<file path="src/rtl/pulse_sched_pkg.sv">
// Shared types and defaults for the two-source pulse burst scheduler.
package pulse_sched_pkg;

  localparam int CNT_W_DEF = 25;
  localparam int CNT_N_DEF = 8;

  localparam int REQ_UART = 0;
  localparam int REQ_KEY  = 1;

  typedef enum logic [1:0] {
    ST_IDLE = 2'd0,
    ST_LOAD = 2'd1,
    ST_RUN  = 2'd2,
    ST_DONE = 2'd3
  } sched_state_t;

endpackage

</file>
<file path="src/rtl/rise_edge_det.sv">
// Two-flop rising-edge detector for a level trigger flag.
module rise_edge_det (
  input  logic sys_clk,
  input  logic sys_rst_n,
  input  logic flag,
  output logic rise
);

  logic d1;
  logic d2;

  // Delay the flag by one and two cycles so a 0->1 step shows up as a one-cycle rise.
  always_ff @(posedge sys_clk or negedge sys_rst_n) begin
    if (!sys_rst_n) begin
      d1 <= 1'b0;
      d2 <= 1'b0;
    end else begin
      d1 <= flag;
      d2 <= d1;
    end
  end

  assign rise = d1 & ~d2;

endmodule

</file>
<file path="src/rtl/pulse_burst_scheduler.sv">
// Round-robin sharing of one pulse-burst generator between the UART and key triggers.
module pulse_burst_scheduler
  import pulse_sched_pkg::*;
#(
  parameter int CNT_W = CNT_W_DEF,
  parameter int CNT_N = CNT_N_DEF
) (
  input  logic             sys_clk,
  input  logic             sys_rst_n,
  input  logic             uart_flag,
  input  logic             key_flag,
  input  logic [CNT_W-1:0] cfg_period,
  input  logic [CNT_W-1:0] cfg_width,
  input  logic [CNT_N-1:0] cfg_count,
  input  logic             abort,
  output logic             pulse_out1,
  output logic             pulse_out2,
  output logic [1:0]       grant,
  output logic             busy,
  output logic             done,
  output logic             err
);

  localparam logic [CNT_W-1:0] CNT_ONE  = CNT_W'(1);
  localparam logic [CNT_N-1:0] LEFT_ONE = CNT_N'(1);

  sched_state_t     state_q, state_d;
  logic [1:0]       req_rise;
  logic [1:0]       pend_q, pend_d;
  logic             prio_key_q, prio_key_d;
  logic [1:0]       grant_q, grant_d;
  logic [CNT_W-1:0] per_q, per_d;
  logic [CNT_W-1:0] wid_q, wid_d;
  logic [CNT_N-1:0] num_q, num_d;
  logic [CNT_W-1:0] cnt_q, cnt_d;
  logic [CNT_N-1:0] left_q, left_d;
  logic             pulse1_q, pulse1_d;
  logic             pulse2_q, pulse2_d;
  logic             err_q, err_d;
  logic             pick_key;
  logic             pulse_hi;

  rise_edge_det u_uart_edge (
    .sys_clk   (sys_clk),
    .sys_rst_n (sys_rst_n),
    .flag      (uart_flag),
    .rise      (req_rise[REQ_UART])
  );

  rise_edge_det u_key_edge (
    .sys_clk   (sys_clk),
    .sys_rst_n (sys_rst_n),
    .flag      (key_flag),
    .rise      (req_rise[REQ_KEY])
  );

  // Arbitration, config check and burst sequencing; the round-robin pointer only
  // moves on a contested grant so simultaneous requests alternate between sources.
  always_comb begin
    state_d    = state_q;
    pend_d     = pend_q | req_rise;
    prio_key_d = prio_key_q;
    grant_d    = grant_q;
    per_d      = per_q;
    wid_d      = wid_q;
    num_d      = num_q;
    cnt_d      = cnt_q;
    left_d     = left_q;
    pulse1_d   = 1'b0;
    pulse2_d   = 1'b0;
    err_d      = err_q;
    pick_key   = 1'b0;
    pulse_hi   = (cnt_q >= (per_q - wid_q));

    case (state_q)
      ST_IDLE: begin
        err_d = 1'b0;
        if (|pend_q) begin
          if (&pend_q) begin
            pick_key   = prio_key_q;
            prio_key_d = ~prio_key_q;
          end else begin
            pick_key = pend_q[REQ_KEY];
          end
          if (pick_key) begin
            grant_d         = 2'b10;
            pend_d[REQ_KEY] = 1'b0;
          end else begin
            grant_d          = 2'b01;
            pend_d[REQ_UART] = 1'b0;
          end
          per_d   = cfg_period;
          wid_d   = cfg_width;
          num_d   = cfg_count;
          state_d = ST_LOAD;
        end
      end

      ST_LOAD: begin
        if (abort || (wid_q == '0) || (wid_q >= per_q) || (num_q == '0)) begin
          err_d   = 1'b1;
          state_d = ST_DONE;
        end else begin
          cnt_d   = '0;
          left_d  = num_q;
          state_d = ST_RUN;
        end
      end

      ST_RUN: begin
        if (abort) begin
          err_d   = 1'b1;
          state_d = ST_DONE;
        end else begin
          pulse1_d = grant_q[REQ_UART] & pulse_hi;
          pulse2_d = grant_q[REQ_KEY] & pulse_hi;
          if (cnt_q == (per_q - CNT_ONE)) begin
            left_d = left_q - LEFT_ONE;
            if (left_q == LEFT_ONE) begin
              state_d = ST_DONE;
            end else begin
              cnt_d = '0;
            end
          end else begin
            cnt_d = cnt_q + CNT_ONE;
          end
        end
      end

      ST_DONE: begin
        grant_d = 2'b00;
        err_d   = 1'b0;
        state_d = ST_IDLE;
      end

      default: begin
        state_d = ST_IDLE;
      end
    endcase
  end

  // FSM state register.
  always_ff @(posedge sys_clk or negedge sys_rst_n) begin
    if (!sys_rst_n) begin
      state_q <= ST_IDLE;
    end else begin
      state_q <= state_d;
    end
  end

  // Pending bits, shadow config, counters and registered outputs.
  always_ff @(posedge sys_clk or negedge sys_rst_n) begin
    if (!sys_rst_n) begin
      pend_q     <= 2'b00;
      prio_key_q <= 1'b0;
      grant_q    <= 2'b00;
      per_q      <= '0;
      wid_q      <= '0;
      num_q      <= '0;
      cnt_q      <= '0;
      left_q     <= '0;
      pulse1_q   <= 1'b0;
      pulse2_q   <= 1'b0;
      err_q      <= 1'b0;
    end else begin
      pend_q     <= pend_d;
      prio_key_q <= prio_key_d;
      grant_q    <= grant_d;
      per_q      <= per_d;
      wid_q      <= wid_d;
      num_q      <= num_d;
      cnt_q      <= cnt_d;
      left_q     <= left_d;
      pulse1_q   <= pulse1_d;
      pulse2_q   <= pulse2_d;
      err_q      <= err_d;
    end
  end

  assign pulse_out1 = pulse1_q;
  assign pulse_out2 = pulse2_q;
  assign grant      = grant_q;
  assign busy       = (state_q != ST_IDLE);
  assign done       = (state_q == ST_DONE);
  assign err        = err_q;

endmodule

</file>
<file path="config.mk">
export PLATFORM = asap7
export DESIGN_NAME = pulse_burst_scheduler
export DESIGN_NICKNAME = d
export VERILOG_FILES = /design/src/rtl/pulse_sched_pkg.sv /design/src/rtl/rise_edge_det.sv /design/src/rtl/pulse_burst_scheduler.sv
export SDC_FILE = /design/constraint.sdc
export NUM_CORES = 1
export LEC_CHECK = 0
export BUFFER_PORTS_ARGS = -buffer_cell BUFx2_ASAP7_75t_R
export CORE_UTILIZATION = 60
export CORNER = BC
export DETAILED_ROUTE_END_ITERATION = 8
export GPL_TIMING_DRIVEN = 0
export PLACE_DENSITY = 0.88
export SLEW_MARGIN = 25
export SYNTH_ARGS = -nofsm -noshare
export SYNTH_HDL_FRONTEND = slang
export SYNTH_SLANG_ARGS = --single-unit
</file>
<file path="constraint.sdc">
# times in ps, capacitances in fF
create_clock -name sys_clk -period 752 [get_ports sys_clk]
set_input_delay 150.4 -clock sys_clk [delete_from_list [all_inputs] [get_ports sys_clk]]
set_output_delay 150.4 -clock sys_clk [all_outputs]
set_load 5 [all_outputs]
</file>
==> results by group, run 1 <==
Setup path
  – Reg2Reg Depth: 15
  – Data required, critical path: roughly 800 ps
  – Worst Path Arrival: around 480 ps
  – R2R setup slack: between 300 and 400 ps
  – Crit path kind: flop to flop
  – CP Capture Type: flop
  – Max FO, Critical Path: 6
  – FF-to-FF Start: per_q[1]
  – Critical R2R Capture: pulse_out2
  – Worst setup SP type: flop

Timing
  – RSZ-0062 raised after global routing: no
  – Hold WS: between 30 and 40 ps
  – Peak Freq: 2250 MHz
  – Worst slew pin tran: around 60 ps
  – Setup TNS: 0 ps
  – Final Critical Period: between 400 and 500 ps
  – Clock Skew: approximately 7.1 ps
  – Final Hold Viols: 0
  – Rel. slew slack: between 80% and 90%
  – Final setup vio count: 0
  – Pins Over Slew Limit: 0
  – Period utilisation layout: between 50% and 60%

Power and ir drop
  – Leak: about 78 nW
  – Pwr/cell area: around 14000 nW/µm²
  – Max VDD drop: around 3.8 mV

Logic synthesis
  – Ys async rst share: 100%
  – Post-synthesis compound-gate area fraction: roughly 23%
  – Syn Inst Count: a little over 900
  – Synth Register Bits: roughly 110
  – Main combinational cell family by area after synthesis: simple AND/OR/NAND/NOR gates
  – Seq/Total Area, Yosys: between 30% and 40%
  – XOR/XNOR Fraction of Synth Area: approximately an eighth
  – Synth Cell Area: ~120 µm²
  – Adder-Cell Fraction of Synth Area: 1.34%
  – Ys flop type: DFFASRHQNx1
  – Syn_area_per_cell: about 0.13 µm²
  – Post-synthesis simple-gate area fraction: 25.4%
  – Share of the synthesized area in the top cell type: about a third
  – Post-synth cell types: 44
  – Synth area leader: DFFASRHQNx1
  – Largest cells by area after synthesis: DFFASRHQNx1, XNOR2x2, AO21x1
  – Ys Warns: 1

Detailed routing
  – Via count: about 9k
  – Final wirelength: roughly 2.5 mm
  – Drt via density: roughly 7.5
  – # DRC: 0
  – 1st-iter DRT viols: between 200 and 300
  – Wirelength per Cell: about 2 µm
  – DRT antenna net count: 0
  – Drt first pass iters: 3

Final layout
  – Register area: 39.8 µm²
  – Most frequent cells in the layout: BUFx2, DFFASRHQNx1, TIEHIx1
  – Share of cells above drive strength 1: around 39%
  – Commonest non-fill, non-tap cell in the layout: BUFx2
  – Post-layout util: roughly 70%
  – Number of diodes: 0
  – Layout Nets: 1170
  – Multi-input logic area: 76.1 µm²
  – Area growth syn-to-layout: 12.6%
  – Fillers: between 1k and 1.5k

Floorplanning
  – I/O pin count: 70
  – Die Ht: 16.3 µm
  – Core footprint: around 200 µm²
  – Starting density of the core: between 60 and 70%
  – Die area: 266 µm²
  – Standard-cell row count: 52
  – Die span in x: about 16 µm

Clocking
  – Clk Latency, worst-skew pair: 54 ps
  – CTS root buffer: BUFx4
  – CTS tree: built
  – CTS Hold Bufs: 0
  – Postcts setup bufs: 0
  – CTS sink cnt: roughly 110
  – H-tree depth: 3
  – Deepest clock path buffer count: 2
  – CTS Buf Count: 9
  – # resized after CTS: 0
  – Clock slew at reported path FFs: 30 ps

Global route
  – Busiest grt layer: M2
  – M3 GRT Util: 23.9%
  – Grt ovf: 0
  – Global-route usage over all layers: 11.5%
  – First-pass GRT wire length: 3.98 mm
  – Largest net degree at the start of global routing: 47
  – M4 usage: approximately 2%
  – GR Util M2: 27.8%
  – Number of global-route vias before repair: approximately 8.2k

Hold path
  – Hold path depth: 1
  – Hold WC Path Type: flop to flop
  – Worst-case hold path end point: u_key_edge.d2
  – HP Start: u_key_edge.d1

Job
  – Max-Cap Viols: 0

Placement
  – Buffers on Ports: 69
  – RePlAce Congestion: around 0.59
  – Post-detail-place hpwl: approximately 2 mm

Run status
  – Status: complete, no violations
==> flip-flops by register name, indices dropped and copies added (netlist names), 2 cells and up <==
signal	cells
cnt_q	25
grant	2
left_q	8
num_q	8
pend_q	2
per_q	25
state_q	2
wid_q	25
==> routing by layer <==
| layer | routed length [µm] | vias to the layer above | share of wire, % |
|---|---|---|---|
| M5 | 43 | 2 | 1.8 |
| M1 | - | 3462 | - |
| M2 | 904 | 5045 | 37 |
| M6 | 0 | 0 | 0 |
| M7 | 0 | - | 0 |
| M4 | 242 | 49 | 9.9 |
| M3 | 1260 | 538 | 51 |
==> layout make-up <==
cell class | count | area share (%)
Buffer | 43 | 2.37
Clock buffer | 11 | 0.885
Clock inverter | 5 | 0.696
Inverter | 83 | 2.62
Multi-Input combinational cell | 688 | 55.0
Sequential cell | 105 | 28.8
Tap cell | 104 | 2.19
Tie cell | 105 | 3.32
Timing Repair Buffer | 71 | 4.11
==> stage by stage <==
stage | power (mW) | setup WS [ps] | instances | cell area [µm²]
after floorplan | 1.72 | 348 | 1024 | 127
after global placement | 1.85 | 322 | 1197 | 136
after detailed placement | 1.87 | 320 | 1199 | 136
after CTS | 1.99 | 312 | 1215 | 138
after global routing | 2.07 | 298 | 1215 | 138
final | 2.00 | 308 | 1215 | 138
==> power breakdown <==
group | leakage, nW | switching (mW) | internal, mW
logic | 64.8 | 0.709 | 0.766
registers | 11.8 | 0.103 | 0.301
clock network | 1.39 | 0.0783 | 0.0457
total | 78.0 | 0.890 | 1.11
==> cell usage after synthesis, types with 2 or more instances <==
master,count
AND2x2,100
AOI221x1,5
DFFASRHQNx1,105
OR2x2,25
BUFx3,2
OR3x1,23
AOI21x1,8
OAI22x1,8
AO32x1,8
OR4x1,8
AO31x2,2
NAND2x1,57
OA31x2,2
AND5x1,15
NOR3x1,8
MAJx2,11
AND3x1,38
AOI211x1,5
NOR2x1,24
AO21x1,101
OAI21x1,16
AO221x1,5
AO211x2,4
OA211x2,22
XOR2x2,32
NAND3x1,3
AO22x1,13
BUFx2,39
AND4x1,30
OA21x2,36
XNOR2x2,64
OA22x2,3
INVx1,83
AOI22x1,5
==> cell families after synthesis <==
family                     after synthesis
and+or+nand+nor                        334
AOI/OAI and AO/OA                      245
buffers and inverters                  126
DFF                                    105
xor gates and xnor gates                97
adders and majority gates               12
other                                    1
==> critical path, stage by stage, from the launching register on <==
cell         delay, ps
DFFASRHQNx1         43
BUFx2               22
INVx1               25
FAx1                33
OR2x2               22
AOI221x1            23
OA211x2             32
OR2x2               21
AO221x1             30
AO221x1             25
XOR2x2              29
XOR2x2              27
AND5x1              28
AND4x1              22
AO21x1              18
AND4x1              24
==> how the worst max path moves through the flow <==
stage               startpoint          to  slack, ps  depth (start not counted)
floorplan             per_q[1]  pulse_out1        348                         15
detailed placement    per_q[1]  pulse_out2        320                         15
global placement      per_q[1]  pulse_out1        322                         15
global route          per_q[1]  pulse_out2        298                         15
CTS                   per_q[1]  pulse_out2        312                         15
finish                per_q[1]  pulse_out2        308                         15
Power figures use the tool's default switching activity.
==> inputs of run 2 (changes only) <==
ABC_AREA = 1   (was default)
clock period = 453 ps   (was 752 ps; I/O delays follow)
==> results by group, run 2 <==
Logic synthesis
  – Synth Register Bits: 105 (unchanged)
  – Syn Inst Count: 1152 (+25%)
  – Commonest cells post-synth: INVx1, NOR2x1, NAND2x1
  – Largest cells by area after synthesis: DFFASRHQNx1, NOR2x1, XOR2x2
  – Ys Warns: 1 (unchanged)
  – Seq/Total Area, Yosys: 27.5% (-4.9 points)
  – Syn_area_per_cell: 0.126 µm² (-6.0%)
  – Synth area leader: DFFASRHQNx1
  – Share of the synthesized area in the top cell type: 27.5% (-4.9 points)
  – Top-count cell post-synth: INVx1
  – Synth Cell Area: 145 µm² (+18%)
  – Post-synth cell types: 42 (-4.5%)
  – Ys async rst share: 100% (unchanged)
  – Ys flop type: DFFASRHQNx1

Clocking
  – Deepest clock path buffer count: 2 (unchanged)
  – H-tree depth: 3 (unchanged)
  – Postcts setup bufs: 0 (unchanged)
  – CTS root buffer: BUFx4
  – CTS tree: built
  – Clock slew at reported path FFs: 28 ps (-2 ps)
  – Clk Latency, worst-skew pair: 55 ps (about the same)
  – CTS Hold Bufs: 0 (unchanged)
  – CTS sink cnt: 105 (unchanged)
  – # resized after CTS: 0 (unchanged)
  – CTS Buf Count: 9 (unchanged)

Final layout
  – Share of cells above drive strength 1: 26.7% (-12 points)
  – Multi-input logic area: 94.1 µm² (+24%)
  – Register area: 39.8 µm² (unchanged)
  – Most frequent cells in the layout: INVx1, NOR2x1, NAND2x1
  – Commonest non-fill, non-tap cell in the layout: INVx1
  – Fillers: 1243 (+23%)
  – Area growth syn-to-layout: 11.2%
  – Number of diodes: 0 (unchanged)
  – Layout Nets: 1402 (+20%)
  – Largest regs: cnt_q (25), per_q (25), wid_q (25)
  – Layout Cells excl Fill: 1457 (+20%)

Timing
  – Clock Skew: 6.33 ps (-0.725 ps)
  – Pins Over Slew Limit: 0 (unchanged)
  – Final worst slack: 37.6 ps (-270 ps)
  – Setup TNS: 0 ps (unchanged)
  – Peak Freq: 2410 MHz (+6.9%)
  – Final Critical Period: 415 ps (-28.8 ps)
  – RSZ-0062 raised after global routing: no
  – Final Hold Viols: 0 (unchanged)
  – Period utilisation layout: 91.7% (+33 points)
  – Worst slew pin tran: 84.9 ps (+25.6 ps)
  – Rel. slew slack: 73.5% (-8.0 points)
  – Final setup vio count: 0 (unchanged)

Setup path
  – Worst setup SP type: flop
  – Crit-path max cell delay: 52 ps (+9 ps)
  – Buf/Inv on CP: 2 (unchanged)
  – Worst Path Arrival: 455 ps (-29 ps)
  – Slowest stage cell, crit path: DFFASRHQNx1
  – Max FO, Critical Path: 10 (+4)
  – Delay-heaviest family, CP: simple AND/OR/NAND/NOR gates
  – R2R setup slack: 38 ps (-270 ps)
  – CP Capture Type: flop
  – Crit path cell chain: BUFx12f, NAND2x2, NOR2x2, NAND2x2, NOR2x2, NAND3x2, NOR3x2, XOR2x2, XOR2x2, NOR2x2, NAND2x1, NOR2x1, NAND2x1, OAI21x1, BUFx12f, NOR2x2, NAND2x2, NAND2x2
  – Crit path kind: flop to flop
  – Data required, critical path: 492 ps (-299 ps)

Run status
  – Status: complete, no violations

Detailed routing
  – Drt first pass iters: 3 (unchanged)
  – Final wirelength: 2.81 mm (+14%)
  – Wirelength per Cell: 1.93 µm (-4.5%)
  – Via count: 10.1k (+11%)
  – Drt via density: 6.91 (-7.6%)
  – 1st-iter DRT viols: 153 (-47%)
  – # DRC: 0 (unchanged)
  – DRT antenna net count: 0 (unchanged)

Global route
  – Number of global-route vias before repair: 9596 (+17%)
  – Global-route usage over all layers: 11.5% (+0.025 points)
  – Grt ovf: 0 (unchanged)
  – First-pass GRT wire length: 4.57 mm (+15%)
  – Largest net degree at the start of global routing: 49 (+4.3%)

Job
  – Max-Cap Viols: 0 (unchanged)

Placement
  – Dpl ws: 53.1 ps (-267 ps)
  – Post-detail-place hpwl: 2.35 mm (+17%)
  – Buffers on Ports: 69 (unchanged)
  – RePlAce Congestion: 0.607 (+3.2%)
  – Placed Cells: 1441 (+20%)

Power and ir drop
  – Pwr/cell area: 23800 nW/µm² (+64%)
  – Power Total: 3.82 mW (+91%)
  – Leak: 87.8 nW (+13%)
  – Max VDD drop: 6.93 mV (+81%)

Floorplanning
  – Die Ht: 17.5 µm (+7.5%)
  – Core footprint: 239 µm² (+19%)
  – I/O pin count: 70 (unchanged)
  – Starting density of the core: 60.7% (-0.75 points)
  – Die area: 307 µm² (+15%)
  – Standard-cell row count: 57 (+9.6%)
  – Die span in x: 17.5 µm (+7.5%)

Hold path
  – Hold WC Path Type: primary input to flop
-- run 2: final cells by class --
type                            count  share of cell area, %
Multi-Input combinational cell    846                   58.5
Clock buffer                        9                  0.571
Tie cell                          105                   2.86
Sequential cell                   105                   24.7
Timing Repair Buffer               71                   3.53
Tap cell                          114                   2.07
Clock inverter                      7                   1.07
Buffer                             38                   2.23
Inverter                          162                   4.46
-- run 2: per-layer routing --
| layer | track usage [%] | routed length (µm) | up-vias |
|---|---|---|---|
| M7 | 0 | 0 | - |
| M6 | 0 | 0 | 0 |
| M5 | 1.67 | 38 | 0 |
| M4 | 2.13 | 278 | 41 |
| M3 | 25.1 | 1480 | 517 |
| M2 | 26.8 | 1010 | 5575 |
| M1 | - | - | 3941 |
-- run 2: worst paths after layout --
kind / endpoint / cells after the start / start
worst max-delay path: cnt_q[21] / 18 / per_q[1]
worst min-delay path: u_key_edge.d1 / 1 / key_flag
worst max register to register: cnt_q[21] / 18 / per_q[1]
worst min register to register: u_key_edge.d2 / 1 / u_key_edge.d1
max in group asynchronous: cnt_q[12] / 2 / sys_rst_n
min in group asynchronous: per_q[14] / 1 / sys_rst_n
-- run 2: report_power, final --
group	leakage (nW)	internal, mW	switching, mW
clock network	1.47	0.0668	0.152
logic	74.7	1.24	1.71
registers	11.7	0.489	0.163
total	87.8	1.80	2.02
-- run 2: through the flow --
stage / hold slack (ps) / util, % / cell area [µm²]
after floorplan: 32.5 / - / 149
after global placement: 33.4 / 66.1 / 158
after detailed placement: 33.5 / 66.3 / 158
after CTS: 31.7 / 67.4 / 161
after global routing: 29.4 / 67.4 / 161
final: 31.9 / 67.4 / 161
-- run 2: cells by family (layout without fill, tap and decap cells) --
kind of cell	after synthesis	after routing	share of synthesized area [%]
XOR/XNOR	98	98	10.9
other	1	105	0.0302
AND/OR/NAND/NOR	447	447	31.6
adder cells (fa/ha/maj)	11	11	1.05
buffers and inverters	200	287	7.44
AO/OA/AOI/OAI	290	290	21.4
flip-flops	105	105	27.5
==> inputs of run 3 (changes only) <==
RECOVER_POWER = 50   (was default)
==> results by group, run 3 (same netlist as run 2, synthesis figures left out) <==
Run status
  – Status: complete, no violations

Placement
  – Post-detail-place hpwl: 2.35 mm (unchanged)
  – Dpl ws: 53.1 ps (unchanged)
  – Buffers on Ports: 69 (unchanged)
  – RePlAce Congestion: 0.607 (unchanged)

Power and ir drop
  – Reg power frac: 17.1% (about the same)
  – Pwr/cell area: 23800 nW/µm² (+0.22%)
  – Clock power share: 5.7% (about the same)
  – Max VDD drop: 6.92 mV (about the same)
  – Leak: 87.2 nW (-0.67%)
  – Sw power: 2.02 mW (-0.11%)
  – Combinational share of power: 77.2% (about the same)
  – Internal power: 1.80 mW (about the same)
  – Switching share of power: 52.9% (about the same)

Setup path
  – Worst setup path endpoint: cnt_q[21]
  – FF-to-FF Start: per_q[1]
  – Worst setup SP type: flop
  – Crit path kind: flop to flop
  – Data required, critical path: 492 ps (about the same)
  – Reg2Reg Depth: 18 (unchanged)
  – Worst Path Arrival: 451 ps (-4 ps)
  – R2R setup slack: 41 ps (+3 ps)
  – Max FO, Critical Path: 10 (unchanged)
  – Critical R2R Capture: cnt_q[21]
  – Critical Path Source: per_q[1]
  – CP Capture Type: flop

Timing
  – Peak Freq: 2430 MHz (+0.84%)
  – Pins Over Slew Limit: 0 (unchanged)
  – Final worst slack: 41.1 ps (+3.45 ps)
  – Rel. slew slack: 49.6% (-24 points)
  – Final Critical Period: 412 ps (-3.45 ps)
  – RSZ-0062 raised after global routing: no
  – Worst slew pin tran: 161 ps (+76.2 ps)
  – Clock Skew: 5.93 ps (-0.395 ps)
  – Setup TNS: 0 ps (unchanged)
  – Hold WS: 32.2 ps (+0.272 ps)
  – Final setup vio count: 0 (unchanged)
  – Final Hold Viols: 0 (unchanged)
  – Period utilisation layout: 90.9% (-0.76 points)

Clocking
  – CTS sink cnt: 105 (unchanged)
  – CTS Hold Bufs: 0 (unchanged)
  – Postcts setup bufs: 0 (unchanged)
  – Clock slew at reported path FFs: 28 ps (about the same)
  – H-tree depth: 3 (unchanged)
  – Deepest clock path buffer count: 2 (unchanged)
  – CTS Buf Count: 9 (unchanged)
  – # resized after CTS: 0 (unchanged)
  – CTS root buffer: BUFx4
  – CTS tree: built
  – Clk Latency, worst-skew pair: 55 ps (about the same)

Floorplanning
  – Die span in x: 17.5 µm (unchanged)
  – Die Ht: 17.5 µm (unchanged)
  – Standard-cell row count: 57 (unchanged)
  – Die area: 307 µm² (unchanged)
  – Starting density of the core: 60.7% (unchanged)
  – Core footprint: 239 µm² (unchanged)
  – I/O pin count: 70 (unchanged)

Global route
  – Number of global-route vias before repair: 9596 (unchanged)
  – Largest net degree at the start of global routing: 49 (unchanged)
  – Grt ovf: 0 (unchanged)
  – First-pass GRT wire length: 4.57 mm (unchanged)
  – Global-route usage over all layers: 11.5% (unchanged)

Detailed routing
  – 1st-iter DRT viols: 174 (+14%)
  – Via count: 9989 (-0.84%)
  – Post-route M2 wirelength: 1.00 mm (-0.60%)
  – Routed wl M4: 271 µm (-2.5%)
  – Wirelength per Cell: 1.92 µm (-0.53%)
  – Routed wl M3: 1.48 mm (-0.14%)
  – # DRC: 0 (unchanged)
  – Final wirelength: 2.79 mm (-0.53%)
  – Drt via density: 6.86 (-0.84%)
  – Drt first pass iters: 4 (+1)
  – DRT antenna net count: 0 (unchanged)

Final layout
  – Commonest non-fill, non-tap cell in the layout: INVx1
  – Most frequent cells in the layout: INVx1, NOR2x1, NAND2x1
  – Area growth syn-to-layout: 10.8%
  – Fillers: 1247 (+0.32%)
  – Largest regs: cnt_q (25), per_q (25), wid_q (25)
  – Number of diodes: 0 (unchanged)
  – Multi-input logic area: 94.1 µm² (unchanged)
  – Layout Nets: 1402 (unchanged)
  – Register area: 39.8 µm² (unchanged)
  – Share of cells above drive strength 1: 26.7% (unchanged)

Job
  – Max-Cap Viols: 0 (unchanged)

Hold path
  – Hold WC Path Type: primary input to flop
-- run 3: cell count changes in the layout (fill, tap and decap cells not counted) --
cell     previous run  this run
BUFx3               5         4
BUFx16f             2         0
BUFx2              96        99
-- run 3: worst max-delay path, stage by stage, from the launching register on --
cell	delay, ps
DFFASRHQNx1	52
BUFx12f	19
NAND2x2	15
NOR2x2	14
NAND2x2	21
NOR2x2	20
NAND3x2	23
NOR3x2	23
XOR2x2	30
XOR2x2	26
NOR2x2	10
NAND2x1	11
NOR2x1	9
NAND2x1	15
OAI21x1	34
BUFx12f	28
NOR2x2	12
NAND2x2	9
NAND2x2	7
-- run 3: final cells by class --
cell class	instances	area share, %
buffer	38	2.24
clock inverter	7	1.07
inverter	162	4.47
clock buffer	9	0.573
tap	114	2.07
timing repair buffer	71	3.23
sequential	105	24.8
multi-input combinational	846	58.7
tie	105	2.86
-- run 3: worst min-delay path by stage --
| stage | start | endpoint | depth (start not counted) |
|---|---|---|---|
| floorplan | u_key_edge.d1 | u_key_edge.d2 | 1 |
| global placement | u_uart_edge.d1 | u_uart_edge.d2 | 1 |
| detailed placement | u_key_edge.d1 | u_key_edge.d2 | 1 |
| CTS | key_flag | u_key_edge.d1 | 1 |
| global route | uart_flag | u_uart_edge.d1 | 1 |
| finish | key_flag | u_key_edge.d1 | 1 |
-- run 3: power groups by stage --
stage / Sequential, mW / Combinational [mW] / Clock (mW)
after global routing: 0.662 / 3.07 / 0.228
after floorplan: 0.637 / 2.67 / 0
after detailed placement: 0.659 / 2.94 / 0
after CTS: 0.650 / 2.94 / 0.218
after global placement: 0.659 / 2.89 / 0
final: 0.652 / 2.95 / 0.218
-- run 3: through the flow --
| step | power, mW | instance area, µm² | util [%] | instances |
|---|---|---|---|---|
| finish | 3.82 | 160 | 67.2 | 1457 |
| global route | 3.96 | 160 | 67.2 | 1457 |
| CTS | 3.81 | 161 | 67.4 | 1457 |
| detailed placement | 3.59 | 158 | 66.3 | 1441 |
| global placement | 3.55 | 158 | 66.1 | 1439 |
| floorplan | 3.31 | 149 | - | 1256 |
-- run 3: layer usage --
layer  share of wire (%)  up-vias  global-route usage [%]
M1                     -     3941                       -
M2                    36     5507                    26.8
M3                    53      498                    25.1
M4                   9.7       43                    2.13
M5                   1.4        0                    1.67
M6                     0        0                       0
M7                     0        -                       0
